[config.mk]
export PLATFORM = asap7
export DESIGN_NAME = vga_sync_gen_flat
export DESIGN_NICKNAME = d
export VERILOG_FILES = /design/src/rtl/vga_sync_gen_if.sv /design/src/rtl/vga_sync_gen.sv /design/src/flat_wrapper.sv
export SDC_FILE = /design/constraint.sdc
export NUM_CORES = 1
export LEC_CHECK = 0
export BUFFER_PORTS_ARGS = -buffer_cell BUFx2_ASAP7_75t_R
export CAP_MARGIN = 40
export CORE_UTILIZATION = 54
export CORNER = TC
export DETAILED_ROUTE_END_ITERATION = 10
export HOLD_SLACK_MARGIN = 6.0
export PLACE_DENSITY = 0.8
export SLEW_MARGIN = 20
export SYNTH_ARGS = -nofsm -noshare
export SYNTH_HDL_FRONTEND = slang
export SYNTH_SLANG_ARGS = --single-unit
export TNS_END_PERCENT = 20
[constraint.sdc]
# times in ps, capacitances in fF
create_clock -name clk -period 440 [get_ports clk]
set_clock_uncertainty 10 [all_clocks]
set_input_delay 132 -clock clk [delete_from_list [all_inputs] [get_ports clk]]
set_output_delay 132 -clock clk [all_outputs]
set_load 0.5 [all_outputs]
[src/rtl/vga_sync_gen_if.sv]
// -----------------------------------------------------------------------------
// vga_sync_gen_if
//   Raster timing bundle from the sync generator to the colour stages.
//
//   o_hpos        [9:CONV] horizontal pixel position (hcount, downscaled)
//   o_vpos        [9:CONV] vertical pixel position (vcount, downscaled)
//   o_hsync       horizontal sync, active level set by the generator
//   o_vsync       vertical sync, active level set by the generator
//   o_display_on  high inside the visible area
//   o_line_tick   one-cycle pulse on the last pixel of each line
//   o_frame_tick  one-cycle pulse on the last pixel of each frame
//   o_frame       free-running 8-bit frame counter
//
//   master : the timing generator (drives everything)
//   slave  : a colour / pixel stage (observes everything)
// -----------------------------------------------------------------------------
interface vga_sync_gen_if #(
  parameter int CONV = 0
);
  logic [9:CONV] o_hpos;
  logic [9:CONV] o_vpos;
  logic          o_hsync;
  logic          o_vsync;
  logic          o_display_on;
  logic          o_line_tick;
  logic          o_frame_tick;
  logic [7:0]    o_frame;

  modport master (
    output o_hpos, o_vpos, o_hsync, o_vsync,
           o_display_on, o_line_tick, o_frame_tick, o_frame
  );

  modport slave (
    input  o_hpos, o_vpos, o_hsync, o_vsync,
           o_display_on, o_line_tick, o_frame_tick, o_frame
  );
endinterface

[src/rtl/vga_sync_gen.sv]
// -----------------------------------------------------------------------------
// vga_sync_gen
//   Raster timing generator running at the pixel clock. Walks a 10-bit
//   horizontal counter across each line and a 10-bit vertical counter down
//   each frame, and derives sync pulses, display enable, line/frame strobes
//   and an 8-bit frame counter for animation.
//
//   clk   pixel clock
//   rst   synchronous reset, active-high
//   vga   timing bundle (master side), see vga_sync_gen_if
//
//   Positions are bit-slices of the counters: CONV drops low bits to give a
//   coarser grid. The counters themselves never depend on CONV.
// -----------------------------------------------------------------------------
module vga_sync_gen #(
  parameter int CONV      = 0,
  parameter int H_DISPLAY = 640,
  parameter int H_FRONT   = 16,
  parameter int H_SYNC    = 96,
  parameter int H_BACK    = 48,
  parameter int V_DISPLAY = 480,
  parameter int V_FRONT   = 10,
  parameter int V_SYNC    = 2,
  parameter int V_BACK    = 33,
  parameter bit SYNC_POL  = 1'b0
) (
  input  logic           clk,
  input  logic           rst,
  vga_sync_gen_if.master vga
);

  localparam int H_TOTAL = H_DISPLAY + H_FRONT + H_SYNC + H_BACK;
  localparam int V_TOTAL = V_DISPLAY + V_FRONT + V_SYNC + V_BACK;

  // Timing boundaries sized to the counters so every compare is 10-bit.
  localparam logic [9:0] H_LAST     = 10'(H_TOTAL - 1);
  localparam logic [9:0] V_LAST     = 10'(V_TOTAL - 1);
  localparam logic [9:0] H_VIS_END  = 10'(H_DISPLAY);
  localparam logic [9:0] V_VIS_END  = 10'(V_DISPLAY);
  localparam logic [9:0] HS_START   = 10'(H_DISPLAY + H_FRONT);
  localparam logic [9:0] HS_END     = 10'(H_DISPLAY + H_FRONT + H_SYNC);
  localparam logic [9:0] VS_START   = 10'(V_DISPLAY + V_FRONT);
  localparam logic [9:0] VS_END     = 10'(V_DISPLAY + V_FRONT + V_SYNC);

  logic [9:0] hcount, vcount;
  logic [9:0] hcount_nx, vcount_nx;
  logic [7:0] frame;
  logic       hsync_q, vsync_q;
  logic       h_end, v_end;

  always_comb begin
    // NOTE: every variable gets a default first so no path leaves it
    // unassigned, which would otherwise infer a latch.
    h_end     = (hcount == H_LAST);
    v_end     = (vcount == V_LAST);
    hcount_nx = hcount + 10'd1;
    vcount_nx = vcount;
    if (h_end) begin
      hcount_nx = '0;
      vcount_nx = v_end ? '0 : vcount + 10'd1;
    end
  end

  always_ff @(posedge clk) begin
    // NOTE: non-blocking assignments so every register samples the values
    // from before this edge, independent of statement order.
    if (rst) begin
      hcount  <= '0;
      vcount  <= '0;
      frame   <= '0;
      hsync_q <= ~SYNC_POL;
      vsync_q <= ~SYNC_POL;
    end else begin
      hcount <= hcount_nx;
      vcount <= vcount_nx;
      if (h_end && v_end) begin
        frame <= frame + 8'd1;
      end
      // Syncs are decoded from the next-state counters so the registered
      // pulse lines up exactly with the position that produced it.
      hsync_q <= (hcount_nx >= HS_START && hcount_nx < HS_END) ? SYNC_POL : ~SYNC_POL;
      vsync_q <= (vcount_nx >= VS_START && vcount_nx < VS_END) ? SYNC_POL : ~SYNC_POL;
    end
  end

  assign vga.o_hpos       = hcount[9:CONV];
  assign vga.o_vpos       = vcount[9:CONV];
  assign vga.o_hsync      = hsync_q;
  assign vga.o_vsync      = vsync_q;
  assign vga.o_display_on = (hcount < H_VIS_END) && (vcount < V_VIS_END);
  assign vga.o_line_tick  = h_end;
  assign vga.o_frame_tick = h_end && v_end;
  assign vga.o_frame      = frame;

endmodule

[src/flat_wrapper.sv]
// flat-port wrapper written by rule: the top's interface ports become plain ports
module vga_sync_gen_flat 
#(
  parameter int CONV      = 0,
  parameter int H_DISPLAY = 640,
  parameter int H_FRONT   = 16,
  parameter int H_SYNC    = 96,
  parameter int H_BACK    = 48,
  parameter int V_DISPLAY = 480,
  parameter int V_FRONT   = 10,
  parameter int V_SYNC    = 2,
  parameter int V_BACK    = 33,
  parameter bit SYNC_POL  = 1'b0
)
  (clk, rst, vga_o_hpos, vga_o_vpos, vga_o_hsync, vga_o_vsync, vga_o_display_on, vga_o_line_tick, vga_o_frame_tick, vga_o_frame);
  vga_sync_gen_if #(.CONV(CONV)) vga_i ();
  input  logic clk;
  input  logic rst;
  output wire logic [$bits(vga_i.o_hpos)-1:0] vga_o_hpos;
  output wire logic [$bits(vga_i.o_vpos)-1:0] vga_o_vpos;
  output wire logic [$bits(vga_i.o_hsync)-1:0] vga_o_hsync;
  output wire logic [$bits(vga_i.o_vsync)-1:0] vga_o_vsync;
  output wire logic [$bits(vga_i.o_display_on)-1:0] vga_o_display_on;
  output wire logic [$bits(vga_i.o_line_tick)-1:0] vga_o_line_tick;
  output wire logic [$bits(vga_i.o_frame_tick)-1:0] vga_o_frame_tick;
  output wire logic [$bits(vga_i.o_frame)-1:0] vga_o_frame;
  assign vga_o_hpos = vga_i.o_hpos;
  assign vga_o_vpos = vga_i.o_vpos;
  assign vga_o_hsync = vga_i.o_hsync;
  assign vga_o_vsync = vga_i.o_vsync;
  assign vga_o_display_on = vga_i.o_display_on;
  assign vga_o_line_tick = vga_i.o_line_tick;
  assign vga_o_frame_tick = vga_i.o_frame_tick;
  assign vga_o_frame = vga_i.o_frame;
  vga_sync_gen #(.CONV(CONV), .H_DISPLAY(H_DISPLAY), .H_FRONT(H_FRONT), .H_SYNC(H_SYNC), .H_BACK(H_BACK), .V_DISPLAY(V_DISPLAY), .V_FRONT(V_FRONT), .V_SYNC(V_SYNC), .V_BACK(V_BACK), .SYNC_POL(SYNC_POL)) u_core (.clk(clk), .rst(rst), .vga(vga_i));
endmodule
Word-level counts from Yosys, hierarchy flattened

Index checks and enable logic that the tools add are counted.

Output and inout bits: 33
Bits in registers: 30
Logic and storage cells: 25

$add $sub $neg: 3
Muxes and demuxes: 5
$lt $le $gt $ge: 6
Reduce and logical (&&, ||, !) cells: 4
Equal/unequal tests: 2

Operators with widths:

| operator                                             | number |
|---|---|
| two-way mux 10 bit                                   | 3 |
| adder 10 x 1 -> 10 bit, second input constant        | 2 |
| == test 10 bit, second input constant                | 2 |
| < comparator 10 bit, second input constant           | 2 |
| < comparator 10 x 9 -> 1 bit, second input constant  | 2 |
| >= comparator 10 bit, second input constant          | 1 |
| >= comparator 10 x 9 -> 1 bit, second input constant | 1 |
| adder 8 x 1 -> 8 bit, second input constant          | 1 |
| logical AND 1 bit                                    | 4 |
| two-way mux 1 bit                                    | 2 |

Depth between registers and ports, before layout

Gate-level depths: netlist (run 1).

Depth after elaboration: 6
Mapped depth: 6
Gate-level depth less buffers: 5

Least setup slack after synthesis (run 1)

Ideal clock, no wire load.

Path type: flip-flop to output port
Start: register u_core.hcount[4], in the netlist u_core.vga.o_hpos[4]
End: output vga_o_frame_tick
Slack: 55.8 ps
Stages on the path, launching flop included: 5
Data arrival time: 242.2 ps
Path buffers: 0
Data required time: 298.0 ps
Cell sequence: DFFHQNx1 OR5x1 OR5x1 OR3x1 INVx1

Word-level cells in the longest chain between the ends: 2

RTL lines:

| element                | line               | text |
|---|---|---|
| start, declared        | vga_sync_gen.sv:45 | `logic [9:0] hcount, vcount;` |
| start signal, assigned | vga_sync_gen.sv:74 | `hcount <= hcount_nx;` |
| == test 10 bit         | vga_sync_gen.sv:54 | `h_end = (hcount == H_LAST);` |
| logical AND 1 bit      | vga_sync_gen.sv:92 | `assign vga.o_frame_tick = h_end && v_end;` |
| end, declared          | flat_wrapper.sv:25 | `output wire logic [$bits(vga_i.o_frame_tick)-1:0] vga_o_frame_tick;` |

Every way passes these cells.

Final worst setup path (run 1)

Start: register u_core.hcount[2], in the netlist u_core.vga.o_hpos[2]
End: output vga_o_frame_tick

Same word-level chain as after synthesis.

==> results summary, run 1 <==
The initial core utilization came out at 0.5716. The number of different library cells used by synthesis comes to 20. For this run, global-route usage on M4 was measured as 0.03931. The internal power summed over all cells is 0.09989 mW. The clock latency on the worst-skew pair is 49 ps. The final hold violation count was 0. After routing the design area is 25.76 um^2. The number of cells on the worst reg-to-reg path is 6. The die area came out at just under 70 um^2. The fraction of the yosys area taken by sequential cells is 0.4149. The peak clock frequency supported by timing is about 2300 MHz.

The violation count after the first detailed-route iteration came out at 28. The H-tree level count is 2. Leaving out fill and tap cells, the most frequent cells in the layout are BUFx2_ASAP7_75t_R (40), INVx1_ASAP7_75t_R (33), DFFHQNx1_ASAP7_75t_R (30). The largest individual stage delay along the critical path comes from the cell DFFHQNx1_ASAP7_75t_R. The mean area per synthesized cell came out at 0.1248 um^2.

Detailed routing inserted a total of 1597 vias. The slew at the pin closest to its max-slew limit is 107.1 ps. The power spent charging and discharging nets is 0.02924 mW. In this run the remaining antenna-violating nets after routing total 0. The synthesized netlist cell count is 169. The maximum buffer depth of the clock tree is 2. The worst setup path is launched from a flip-flop. The smallest hold slack is between 50 and 60 ps. The startpoint identified for the worst register-to-register timing path is u_core.vga.o_hpos[2]. The standard cell core area is 36.89 um^2. The number of pins with negative max-slew slack in the final report is 0. The total detailed-routing wirelength came out at approximately 380 um. The max-capacitance violation count came out at 0. The pin count of the biggest net entering global routing is 24. For the finished layout, the period the worst path requires is between 400 and 500 ps. The end point of the worst hold path is u_core.vga.o_frame[6]. The final routed wire length divided by cell count came out at 1.484 um. The worst hold path belongs to the class flip-flop to flip-flop.

Traced cell by cell, the critical path runs through OR5x1, OR5x1, OR3x2, INVx2, BUFx3. The worst setup slack for register-to-register paths came out at 109 ps. In this run the cell area of the synthesized design comes to 21.08 um^2. For this run, the post-layout net count is ~220. After floorplanning, the core was divided into 22 placement rows. For the worst setup path, the data required time is 298 ps. The via density per instance is 6.190. The kind of critical path is flip-flop to primary output.

The first-pass detailed-route iteration total came out at 2. The sequential power share came out at 0.630. The clock network power share is 0.325.

The chip height came out at 8.248 um. After detailed placement, the total cell area comes to 24.65 um^2. The global route total overflow is 0. Setup repair after global routing could not meet its margin everywhere. The detailed placement HPWL is 292.1 um. In this run the tool buffered the top-level ports with 34 buffer cells. Clock-pin slew was measured on the worst setup and hold paths at 27 ps. TritonCTS built the clock tree. The number of antenna diodes in the final layout is 0. The endpoint of the worst register-to-register path is u_core.vga.o_vpos[3]. The biggest cell delay along the critical path is approximately 65 ps. The leakage power summed over all cells came out at 25.71 nW. The number of nets handed over by synthesis was 171. The arrival time reported for the critical path endpoint came out at 289 ps. Of the total power, combinational logic draws 0.045.

The number of clock buffers added by TritonCTS is 5. The switching power share of the total is 0.2264. The share of the cycle needed by the critical path after routing came out at 0.9804. For this design the ratio of total power to cell area is about 5000 nW/um^2. For this run, global-route usage on M3 was measured as 0.1511. The setup violation total in the final timing report is 0. The startpoint of the tightest hold check path is u_core.vga.o_frame[6]. The fraction of final layout cells sized beyond drive strength 1 is 0.3598. The number of global-route vias before repair came out at 1552. The worst slew margin relative to its limit came out at 0.6653.

The worst hold path depth is 2. Across every metal layer, demand over resource in global routing totals 0.07564. The number of placed I/O pins is 35. The final cell count without fillers is 258.

The placer congestion estimate came out at 0.4986. The maximum vdd drop is 1.675 mV. The number of placed instances, taps included came out at roughly 250. The number of flip-flops and latches in the synthesized netlist is 30.

The yosys synthesis warning count is 1. The die boundary width came out at 8.248 um. The layer flagged by global routing as most heavily used is M2. The DRC violation count after routing is 0.

Relative to the synthesized area, the layout overhead comes to 22.20%. In the global route stage, M2 resource usage came out at 0.1553. The cell seen most often among critical-path stages is OR5x1_ASAP7_75t_R. The number of sinks driven by the clock tree came out at 30. The first-pass GRT wire length is about 670 um. The library cell used most frequently in the layout, excluding fill and tap cells, is BUFx2_ASAP7_75t_R. The kind of capture point of the worst setup path is a primary output. In this run the worst path has a maximum fanout of 6. The root buffer cell chosen for the clock tree is BUFx2_ASAP7_75t_R. The run finished with clean final reports.
-- logic make-up (layout without fill, tap and decap cells) --
group / Yosys count / after routing / synth area share
compound gates: 14 / 14 / 0.06501
buf+inv: 38 / 83 / 0.08783
xor+xnor: 11 / 11 / 0.08368
simple gates: 76 / 76 / 0.3485
flops: 30 / 30 / 0.4149
-- state kept, by name (all words and copies together), names as in the netlist --
signal and cells:
u_core.vga.o_hpos 10, u_core.vga.o_vpos 10, u_core.vga.o_hsync 1, u_core.vga.o_frame 8
u_core.vga.o_vsync 1
-- power groups by stage --
| stage | clock [mW] | combinational, mW | sequential, mW |
|---|---|---|---|
| 3_3_place_gp | 0 | 0.00462 | 0.0853 |
| 3_5_place_dp | 0 | 0.00457 | 0.0854 |
| 2_1_floorplan | 0 | 0.00318 | 0.0853 |
| 5_1_grt | 0.0442 | 0.00613 | 0.0814 |
| 6_report | 0.0419 | 0.00583 | 0.0814 |
| 4_1_cts | 0.0421 | 0.00586 | 0.0814 |
-- final cells by class --
type | count | area, um^2
Clock buffer | 7 | 0.5103
Sequential cell | 30 | 8.748
Fill cell | 200 | 11.12
Inverter | 34 | 1.502
Timing Repair Buffer | 42 | 3.222
Multi-Input combinational cell | 101 | 10.50
Tap cell | 44 | 1.283
-- routing by layer --
layer | share of wire | vias to the layer above | wire length (um)
M7 | 0 | - | 0
M6 | 0 | 0 | 0
M5 | 0.039 | 0 | 15
M4 | 0.086 | 25 | 33
M3 | 0.50 | 74 | 190
M2 | 0.37 | 847 | 143
M1 | - | 651 | -
-- how the worst max path moves through the flow --
stage | start | endpoint | depth (start not counted)
after CTS | u_core.vga.o_hpos[2] | vga_o_line_tick | 5
after global routing | u_core.vga.o_hpos[2] | vga_o_frame_tick | 5
after floorplan | u_core.vga.o_hpos[4] | vga_o_frame_tick | 4
final | u_core.vga.o_hpos[2] | vga_o_frame_tick | 5
after global placement | u_core.vga.o_hpos[4] | vga_o_frame_tick | 5
after detailed placement | u_core.vga.o_hpos[4] | vga_o_frame_tick | 5
-- synthesized netlist by cell type --
master,count,area share
AND2x2_ASAP7_75t_R,9,0.037
OA21x2_ASAP7_75t_R,4,0.019
NAND2x1_ASAP7_75t_R,9,0.037
NOR2x1_ASAP7_75t_R,4,0.017
OAI21x1_ASAP7_75t_R,3,0.017
BUFx6f_ASAP7_75t_R,1,0.0069
NOR3x1_ASAP7_75t_R,2,0.015
XOR2x2_ASAP7_75t_R,1,0.0076
OR3x1_ASAP7_75t_R,12,0.050
NAND3x1_ASAP7_75t_R,2,0.015
INVx1_ASAP7_75t_R,34,0.071
OR4x1_ASAP7_75t_R,11,0.053
OR2x2_ASAP7_75t_R,2,0.0083
OR5x1_ASAP7_75t_R,7,0.039
DFFHQNx1_ASAP7_75t_R,30,0.41
AO21x1_ASAP7_75t_R,7,0.029
AND4x1_ASAP7_75t_R,3,0.015
XNOR2x2_ASAP7_75t_R,10,0.076
AND3x1_ASAP7_75t_R,15,0.062
BUFx2_ASAP7_75t_R,3,0.010
-- critical path: cells and delay by family, from the launching register on --
family / cells / cell delay [ps]
buffers and inverters: 2 / 26
flip-flops: 1 / 65
AND/OR/NAND/NOR: 3 / 148
-- metrics by stage --
step / setup TNS (ps) / util / power, mW / worst slack, ps
3_3_place_gp: 0 / 0.6684 / 0.08992 / 46.47
5_1_grt: -0.9178 / 0.6984 / 0.1318 / -0.9178
6_report: 0 / 0.6984 / 0.1292 / 8.638
2_1_floorplan: 0 / - / 0.08844 / 55.84
3_5_place_dp: 0 / 0.6684 / 0.08995 / 43.89
4_1_cts: -5.584 / 0.6921 / 0.1294 / -3.521
-- timing repair --
| item | in CTS | in global routing |
|---|---|---|
| setup endpoints to repair | 2 | 2 |
| gates resized for setup | 1 | 3 |
| hold endpoints to repair | 0 | 0 |
| pin swaps | 0 | 3 |
| hold buffers | 0 | 0 |
| setup buffers | 4 | 2 |
Power figures use the tool's default switching activity.
==> run 2: changes to the inputs <==
--- a/config.mk
+++ b/config.mk
@@ -12,6 +12,7 @@
 export DETAILED_ROUTE_END_ITERATION = 10
 export HOLD_SLACK_MARGIN = 6.0
 export PLACE_DENSITY = 0.8
+export RECOVER_POWER = 100
 export SLEW_MARGIN = 20
 export SYNTH_ARGS = -nofsm -noshare
 export SYNTH_HDL_FRONTEND = slang
==> constraint.sdc (replaced) <==
# times in ps, capacitances in fF
create_clock -name clk -period 440 [get_ports clk]
set_clock_uncertainty 10 [all_clocks]
set_input_delay 44 -clock clk [delete_from_list [all_inputs] [get_ports clk]]
set_output_delay 44 -clock clk [all_outputs]
set_load 0.5 [all_outputs]
==> run 2 against run 1 <==
  * Die area is the same
  * Cell count shrank 1.9%
  * Wire length shrank 2.6%
  * Utilization shrank 1.0 points
  * Cell area shrank 1.5%
  * Setup slack gained 22 ps
  * Combinational power shrank 21%
  * Global-route usage shrank 0.45 points
  * Critical endpoint unchanged
  * Flip-flop and latch count is the same
  * Critical path depth is the same
  * Non-clock buffer count shrank 6
==> results summary, run 2 (synthesis results as in run 1) <==
The slew at the pin closest to its max-slew limit came out at 161.8 ps (+54.66 ps). The critical path required time came out at 386 ps (+88 ps). The maximum buffer depth of the clock tree came out at 2 (unchanged). The final period demand of the worst path is 409.4 ps (-21.93 ps). The kind of critical path is flip-flop to primary output. The antenna diode count came out at 0 (unchanged).

The element type at the critical path start is a flip-flop. Counting stages on the worst path, the most repeated cell is OR5x1_ASAP7_75t_R. For this design, the slowest cell found on the critical path is OR5x1_ASAP7_75t_R. Among cell families on the critical path, the largest total delay comes from simple AND/OR/NAND/NOR gates. The flow ran to the end, and the final reports show no timing, DRC or antenna violations. The post-CTS repair timing setup buffer count is 0 (-4). The leakage power summed over all cells is 24.65 nW (-4.1%).

The startpoint of the tightest hold check path is rst. The standard cell core area is 36.89 um^2 (unchanged). The die boundary width is 8.248 um (unchanged). The detailed placement HPWL came out at 284.4 um (-2.6%). The number of placed I/O pins is 35 (unchanged). The fraction of final layout cells sized beyond drive strength 1 is 0.3349 (-0.02488). The highest fanout seen on the critical path was 13 (+7).

The placer congestion estimate is 0.5016 (+0.60%). The clock latency on the worst-skew pair came out at 50 ps (about the same). The number of sinks driven by the clock tree is 30 (unchanged). The first-pass detailed-route iteration total came out at 4 (+2). The worst setup slack for register-to-register paths came out at 48 ps (-61 ps).

Setup repair after global routing left no endpoint under its margin. The number of global-route vias before repair is 1515 (-2.4%). The DRC violation count after routing is 0 (unchanged). The vias after detailed routing came to 1531 (-4.1%). The global-route total usage across every layer is 0.07118 (-0.004461). The TritonCTS clock tree is done. The initial core utilization was 0.5716 (unchanged). The sum of negative setup slack came to 0 ps (unchanged). The CTS buffer count was 5 (unchanged). The peak clock frequency supported by timing is 2442 MHz (+5.4%). The M3 routed wirelength came to 183 um (-3.7%).

The number of nets still failing antenna checks after routing is 0 (unchanged). The first-pass GRT wire length is 617 um (-7.2%). The arrival time reported for the critical path endpoint came out at 355 ps (+66 ps). The number of core rows came out at 22 (unchanged).

The share of the core filled with cells in the final layout came out at 0.6881 (-0.01028). The sum of buffers and inverters on the critical path is 2 (unchanged). The number of I/O port buffers came out at 34 (unchanged). In the layout the commonest cells are BUFx2_ASAP7_75t_R (42), INVx1_ASAP7_75t_R (34), DFFHQNx1_ASAP7_75t_R (30).

The via density per instance came out at 6.051 (-2.2%). The biggest cell delay along the critical path is 82 ps (+17 ps). The maximum vdd drop is 1.482 mV (-11%). The routed wire length on M4 came out at 35 um (+6.1%).

The H-tree level count is 2 (unchanged). The worst register-to-register path begins at u_core.vga.o_hpos[4]. The final routed wire length divided by cell count is 1.474 um (-0.69%).

The most frequent standard cell in the layout excluding fill and tap cells is BUFx2_ASAP7_75t_R. The power density normalized to cell area is 5542 nW/um^2 (+11%). The setup violation total in the final timing report came out at 0 (unchanged). In this run the worst hold path is classified as input port to flip-flop. The cell sitting at the root of the clock tree is a BUFx2_ASAP7_75t_R. The share of the cycle needed by the critical path after routing came out at 0.9305 (-0.04984). The pin count of the biggest net entering global routing came to 25 (+4.2%). STA classifies the critical path endpoint as a primary output. The worst register-to-register path ends at u_core.vga.o_vpos[3]. The number of pins with negative max-slew slack in the final report is 0 (unchanged). The logic depth of the worst path, buffers included is 5 (unchanged).

The count of nets after finishing is 210 (-2.8%). The worst slew margin relative to its limit is 0.4945 (-0.1708). The chip height was 8.248 um (unchanged). The violation count after the first detailed-route iteration came out at 43 (+54%).

The worst hold path depth was 3 (+1). The max-capacitance violation count is 0 (unchanged). The critical path goes through OR5x1, OR5x1, OR3x1, INVx1, BUFx2. The final hold violation count came to 0 (unchanged). The logic depth of the worst register-to-register path is 6 (unchanged). The path with the worst hold slack has its endpoint at u_core.vga.o_hpos[4]. The area growth from synthesis to layout is 20.40%. The die area was 68.03 um^2 (unchanged). The M2 wire length is 140 um (-2.1%). The global route total overflow came out at 0 (unchanged).

The power after layout came out at 0.1407 mW (+8.9%). The clock transition time at the flip-flop clock pins of the worst setup and hold paths came out at 29 ps (+2 ps). The total detailed-routing wirelength came to 373 um (-2.6%).
## run 2: cell count changes in the layout (fill, tap and decap cells not counted), sizes merged
cell,before,now
BUF,49,44
## run 2: how the worst max path moves through the flow
stage | from | endpoint | slack [ps]
after floorplan | u_core.vga.o_hpos[4] | u_core.vga.o_frame[6] | 113
after global placement | u_core.vga.o_hpos[4] | u_core.vga.o_vpos[3] | 72
after detailed placement | u_core.vga.o_hpos[4] | u_core.vga.o_vpos[3] | 66
after CTS | u_core.vga.o_hpos[4] | vga_o_frame_tick | 27
after global routing | u_core.vga.o_hpos[4] | vga_o_frame_tick | 17
final | u_core.vga.o_hpos[4] | vga_o_frame_tick | 31
## run 2: metrics by stage
stage,instances,worst slack [ps],area [um^2],hold slack [ps]
6_report,253,30.57,25.38,18.36
5_1_grt,253,17.23,25.38,15.34
4_1_cts,253,27.34,25.46,16.56
3_5_place_dp,244,66.38,24.63,59.58
3_3_place_gp,244,72.01,24.63,59.59
2_1_floorplan,169,113.2,21.08,31.19
## run 2: routing by layer
metal | global-route usage | part of all wire | vias to the layer above
M7 | 0 | 0 | -
M6 | 0 | 0 | 0
M5 | 0.02448 | 0.035 | 0
M4 | 0.03747 | 0.094 | 22
M3 | 0.1407 | 0.49 | 84
M2 | 0.1455 | 0.38 | 785
M1 | - | - | 640
## run 2: what timing repair did
| item | in CTS | in global routing |
|---|---|---|
| gates resized for setup | 0 | 0 |
| hold endpoints to repair | 3 | 0 |
| hold buffers | 1 | 0 |
## run 2: final cells by class
type,count,area [um^2]
fill,194,11.50
multi-input combinational,101,10.48
tap,44,1.283
sequential,30,8.748
inverter,34,1.487
clock buffer,8,0.7582
timing repair buffer,36,2.624
## run 2: worst register-to-register path, stage by stage, from the launching register on
cell	delay [ps]
DFFHQNx1_ASAP7_75t_R	69
OR5x1_ASAP7_75t_R	58
OR5x1_ASAP7_75t_R	82
BUFx2_ASAP7_75t_R	54
OR4x1_ASAP7_75t_R	50
XNOR2x2_ASAP7_75t_R	32
AND3x1_ASAP7_75t_R	24
## run 2: power breakdown
| group | total, mW | switching (mW) | internal (mW) |
|---|---|---|---|
| combinational | 0.00458 | 0.00229 | 0.00228 |
| clock | 0.0543 | 0.0269 | 0.0273 |
| sequential | 0.0818 | 0.000911 | 0.0809 |
==> run 3: changes to the inputs <==
--- a/config.mk
+++ b/config.mk
@@ -7,6 +7,7 @@
 export LEC_CHECK = 0
 export BUFFER_PORTS_ARGS = -buffer_cell BUFx2_ASAP7_75t_R
 export CAP_MARGIN = 40
+export CORE_MARGIN = 1.2
 export CORE_UTILIZATION = 54
 export CORNER = TC
 export DETAILED_ROUTE_END_ITERATION = 10
==> run 3 against run 2 <==
  * Fmax increased by 3.0%
  * Clock power is 23% lower
  * Critical path type unchanged
  * Flip-flop and latch count unchanged
  * Largest power group unchanged
  * Sequential power about the same
  * Highest routed layer unchanged
  * Die area grew 9.9%
  * Cell count down 0.40%
  * Worst hold slack worse by 0.57 ps
  * Count of clock-buffer cells in the layout fell by 1
  * Via count increased by 0.39%
  * Non-clock buffer count unchanged
==> results summary, run 3 (synthesis results as in run 1) <==
The flow ran to the end, and the final reports show no timing, DRC or antenna violations. The violation count after the first detailed-route iteration is 34 (-21%). The power after layout came out at 0.1281 mW (-8.9%). The M2 wire length was 159 um (+14%).

The final routed wire length divided by cell count is 1.500 um (+1.7%). The element type at the critical path start is a flip-flop. The first-pass detailed-route iteration total was 2 (-2).

The detailed placement HPWL came to 289.2 um (+1.7%). The number of pins with negative max-slew slack in the final report came out at 0 (unchanged). The number of I/O port buffers is 34 (unchanged). The sum of negative setup slack is 0 ps (unchanged).

The fraction of final layout cells sized beyond drive strength 1 is 0.3317 (-0.003197). The clock transition time at the flip-flop clock pins of the worst setup and hold paths came out at 28 ps (about the same). The power density normalized to cell area was 5097 nW/um^2 (-8.0%). The share of the core filled with cells in the final layout is 0.6874 (-0.0007420). The area taken by flip-flops and latches was 8.748 um^2 (unchanged). The post-CTS repair timing setup buffer count came out at 0 (unchanged). The leakage power summed over all cells is 24.28 nW (-1.5%).

The pin count of the biggest net entering global routing is 25 (unchanged). The global route total overflow was 0 (unchanged). The share of the cycle needed by the critical path after routing came out at 0.9037 (-0.02683). The min-delay analysis places its worst path in the category input port to flip-flop. The multi-input logic area is 10.48 um^2 (unchanged). Leaving out fill and tap cells, the most frequent cells in the layout are BUFx2_ASAP7_75t_R (43), INVx1_ASAP7_75t_R (34), DFFHQNx1_ASAP7_75t_R (30).

The kind of capture point of the worst setup path is a primary output. The antenna diode count is 0 (unchanged). The number of placed instances, taps included is 244 (unchanged). The number of global-route vias before repair is 1445 (-4.6%). The number of core rows came to 22 (unchanged).

The tree is rooted in a BUFx2_ASAP7_75t_R. The final hold violation count is 0 (unchanged). On the critical path, the stage with the largest delay is an instance of OR5x1_ASAP7_75t_R. The critical path required time came out at 386 ps (about the same). The post-place instance area was 24.57 um^2 (-0.24%).

The number of sinks driven by the clock tree came out at 30 (unchanged). The number of gates given a new drive strength after cts is 0 (unchanged). The routed wire length on M4 is 33 um (-5.7%). The standard cell core area came out at 36.57 um^2 (-0.87%). The number of placed I/O pins came to 35 (unchanged). The M3 routed wirelength is 169 um (-7.7%).

The final period demand of the worst path came out at 397.6 ps (-11.81 ps). The CTS buffer count is 5 (unchanged). The via density per instance is 6.099 (+0.79%).

The peak clock frequency supported by timing is 2515 MHz (+3.0%). The worst slew margin relative to its limit is 0.4996 (+0.005125). The worst setup slack for register-to-register paths came out at 59 ps (+11 ps).

The initial core utilization is 0.5766 (+0.005002). The total detailed-routing wirelength came out at 378 um (+1.3%). The biggest cell delay along the critical path came to 75 ps (-7 ps).

The final non-filler cell area is 25.14 um^2 (-0.98%). The kind of critical path is flip-flop to primary output. The DRC violation count after routing came to 0 (unchanged). The filler cell count in the final layout was 192 (-1.0%). The setup violation total in the final timing report came out at 0 (unchanged). The critical path goes through OR5x1, OR5x1, OR3x1, INVx1, BUFx2. Counting stages on the worst path, the most repeated cell is OR5x1_ASAP7_75t_R. The arrival time reported for the critical path endpoint came out at 344 ps (-12 ps). The maximum buffer depth of the clock tree is 2 (unchanged). The global-route total usage across every layer came out at 0.06483 (-0.006351). The most frequent standard cell in the layout excluding fill and tap cells is BUFx2_ASAP7_75t_R. The die area is 74.79 um^2 (+9.9%).

The number of nets still failing antenna checks after routing is 0 (unchanged). The max-capacitance violation count came out at 0 (unchanged). The slew at the pin closest to its max-slew limit is 160.1 ps (-1.640 ps). The maximum vdd drop is 1.593 mV (+7.5%). TritonCTS built the clock tree. The first-pass GRT wire length is 634 um (+2.8%). The clock latency on the worst-skew pair came out at 50 ps (about the same). The placer congestion estimate came out at 0.4800 (-4.3%).

The vias after detailed routing is 1537 (+0.39%). The H-tree level count came to 2 (unchanged). The count of nets after finishing is 210 (unchanged). The highest fanout seen on the critical path is 10 (-3).

The area growth from synthesis to layout is 19.22%. The final cell count without fillers came out at 252 (-0.40%). The die boundary width came out at 8.648 um (+4.8%). Setup repair after global routing left no endpoint under its margin. The chip height is 8.648 um (+4.8%).
run 3: repair_timing:
| item | CTS | global route |
|---|---|---|
| hold buffers | 1 | 0 |
| endpoints found under the setup margin | 0 | 0 |
| endpoints found under the hold margin | 3 | 0 |
run 3: worst paths after layout:
kind / start / to / depth (start not counted)
worst min register to register: u_core.vga.o_frame[6] / u_core.vga.o_frame[6] / 2
worst max-delay path: u_core.vga.o_hpos[4] / vga_o_frame_tick / 5
worst max register to register: u_core.vga.o_hpos[4] / u_core.vga.o_vpos[3] / 6
worst min-delay path: rst / u_core.vga.o_vpos[1] / 3
run 3: final cells by class:
cell class | count | area share
inverters | 34 | 0.05916
multi-input cells | 101 | 0.4171
repair buffers | 36 | 0.1044
clock buffers | 7 | 0.02030
well taps | 44 | 0.05104
flip-flops and latches | 30 | 0.3480
run 3: critical path, delay by kind of cell (launching register included):
| kind | cells | cell delay [ps] |
|---|---|---|
| and+or+nand+nor | 3 | 191 |
| buffers and inverters | 2 | 34 |
| DFF | 1 | 68 |
run 3: power breakdown:
part / switching [mW] / internal, mW
clock network: 0.0257 / 0.0160
registers: 0.000938 / 0.0809
logic: 0.00225 / 0.00228
run 3: metrics by stage:
step                      setup slack (ps)  hold WS [ps]
final                                42.37         17.79
after detailed placement             66.74         59.36
after global placement               71.74         59.64
after CTS                            40.31         16.72
after floorplan                      113.2         31.19
after global routing                 28.63         15.89
run 3: per-layer routing:
metal	track usage	share of wire
M5	0.02926	0.037
M6	0	0
M4	0.02595	0.087
M3	0.1197	0.45
M7	0	0
M2	0.1426	0.42
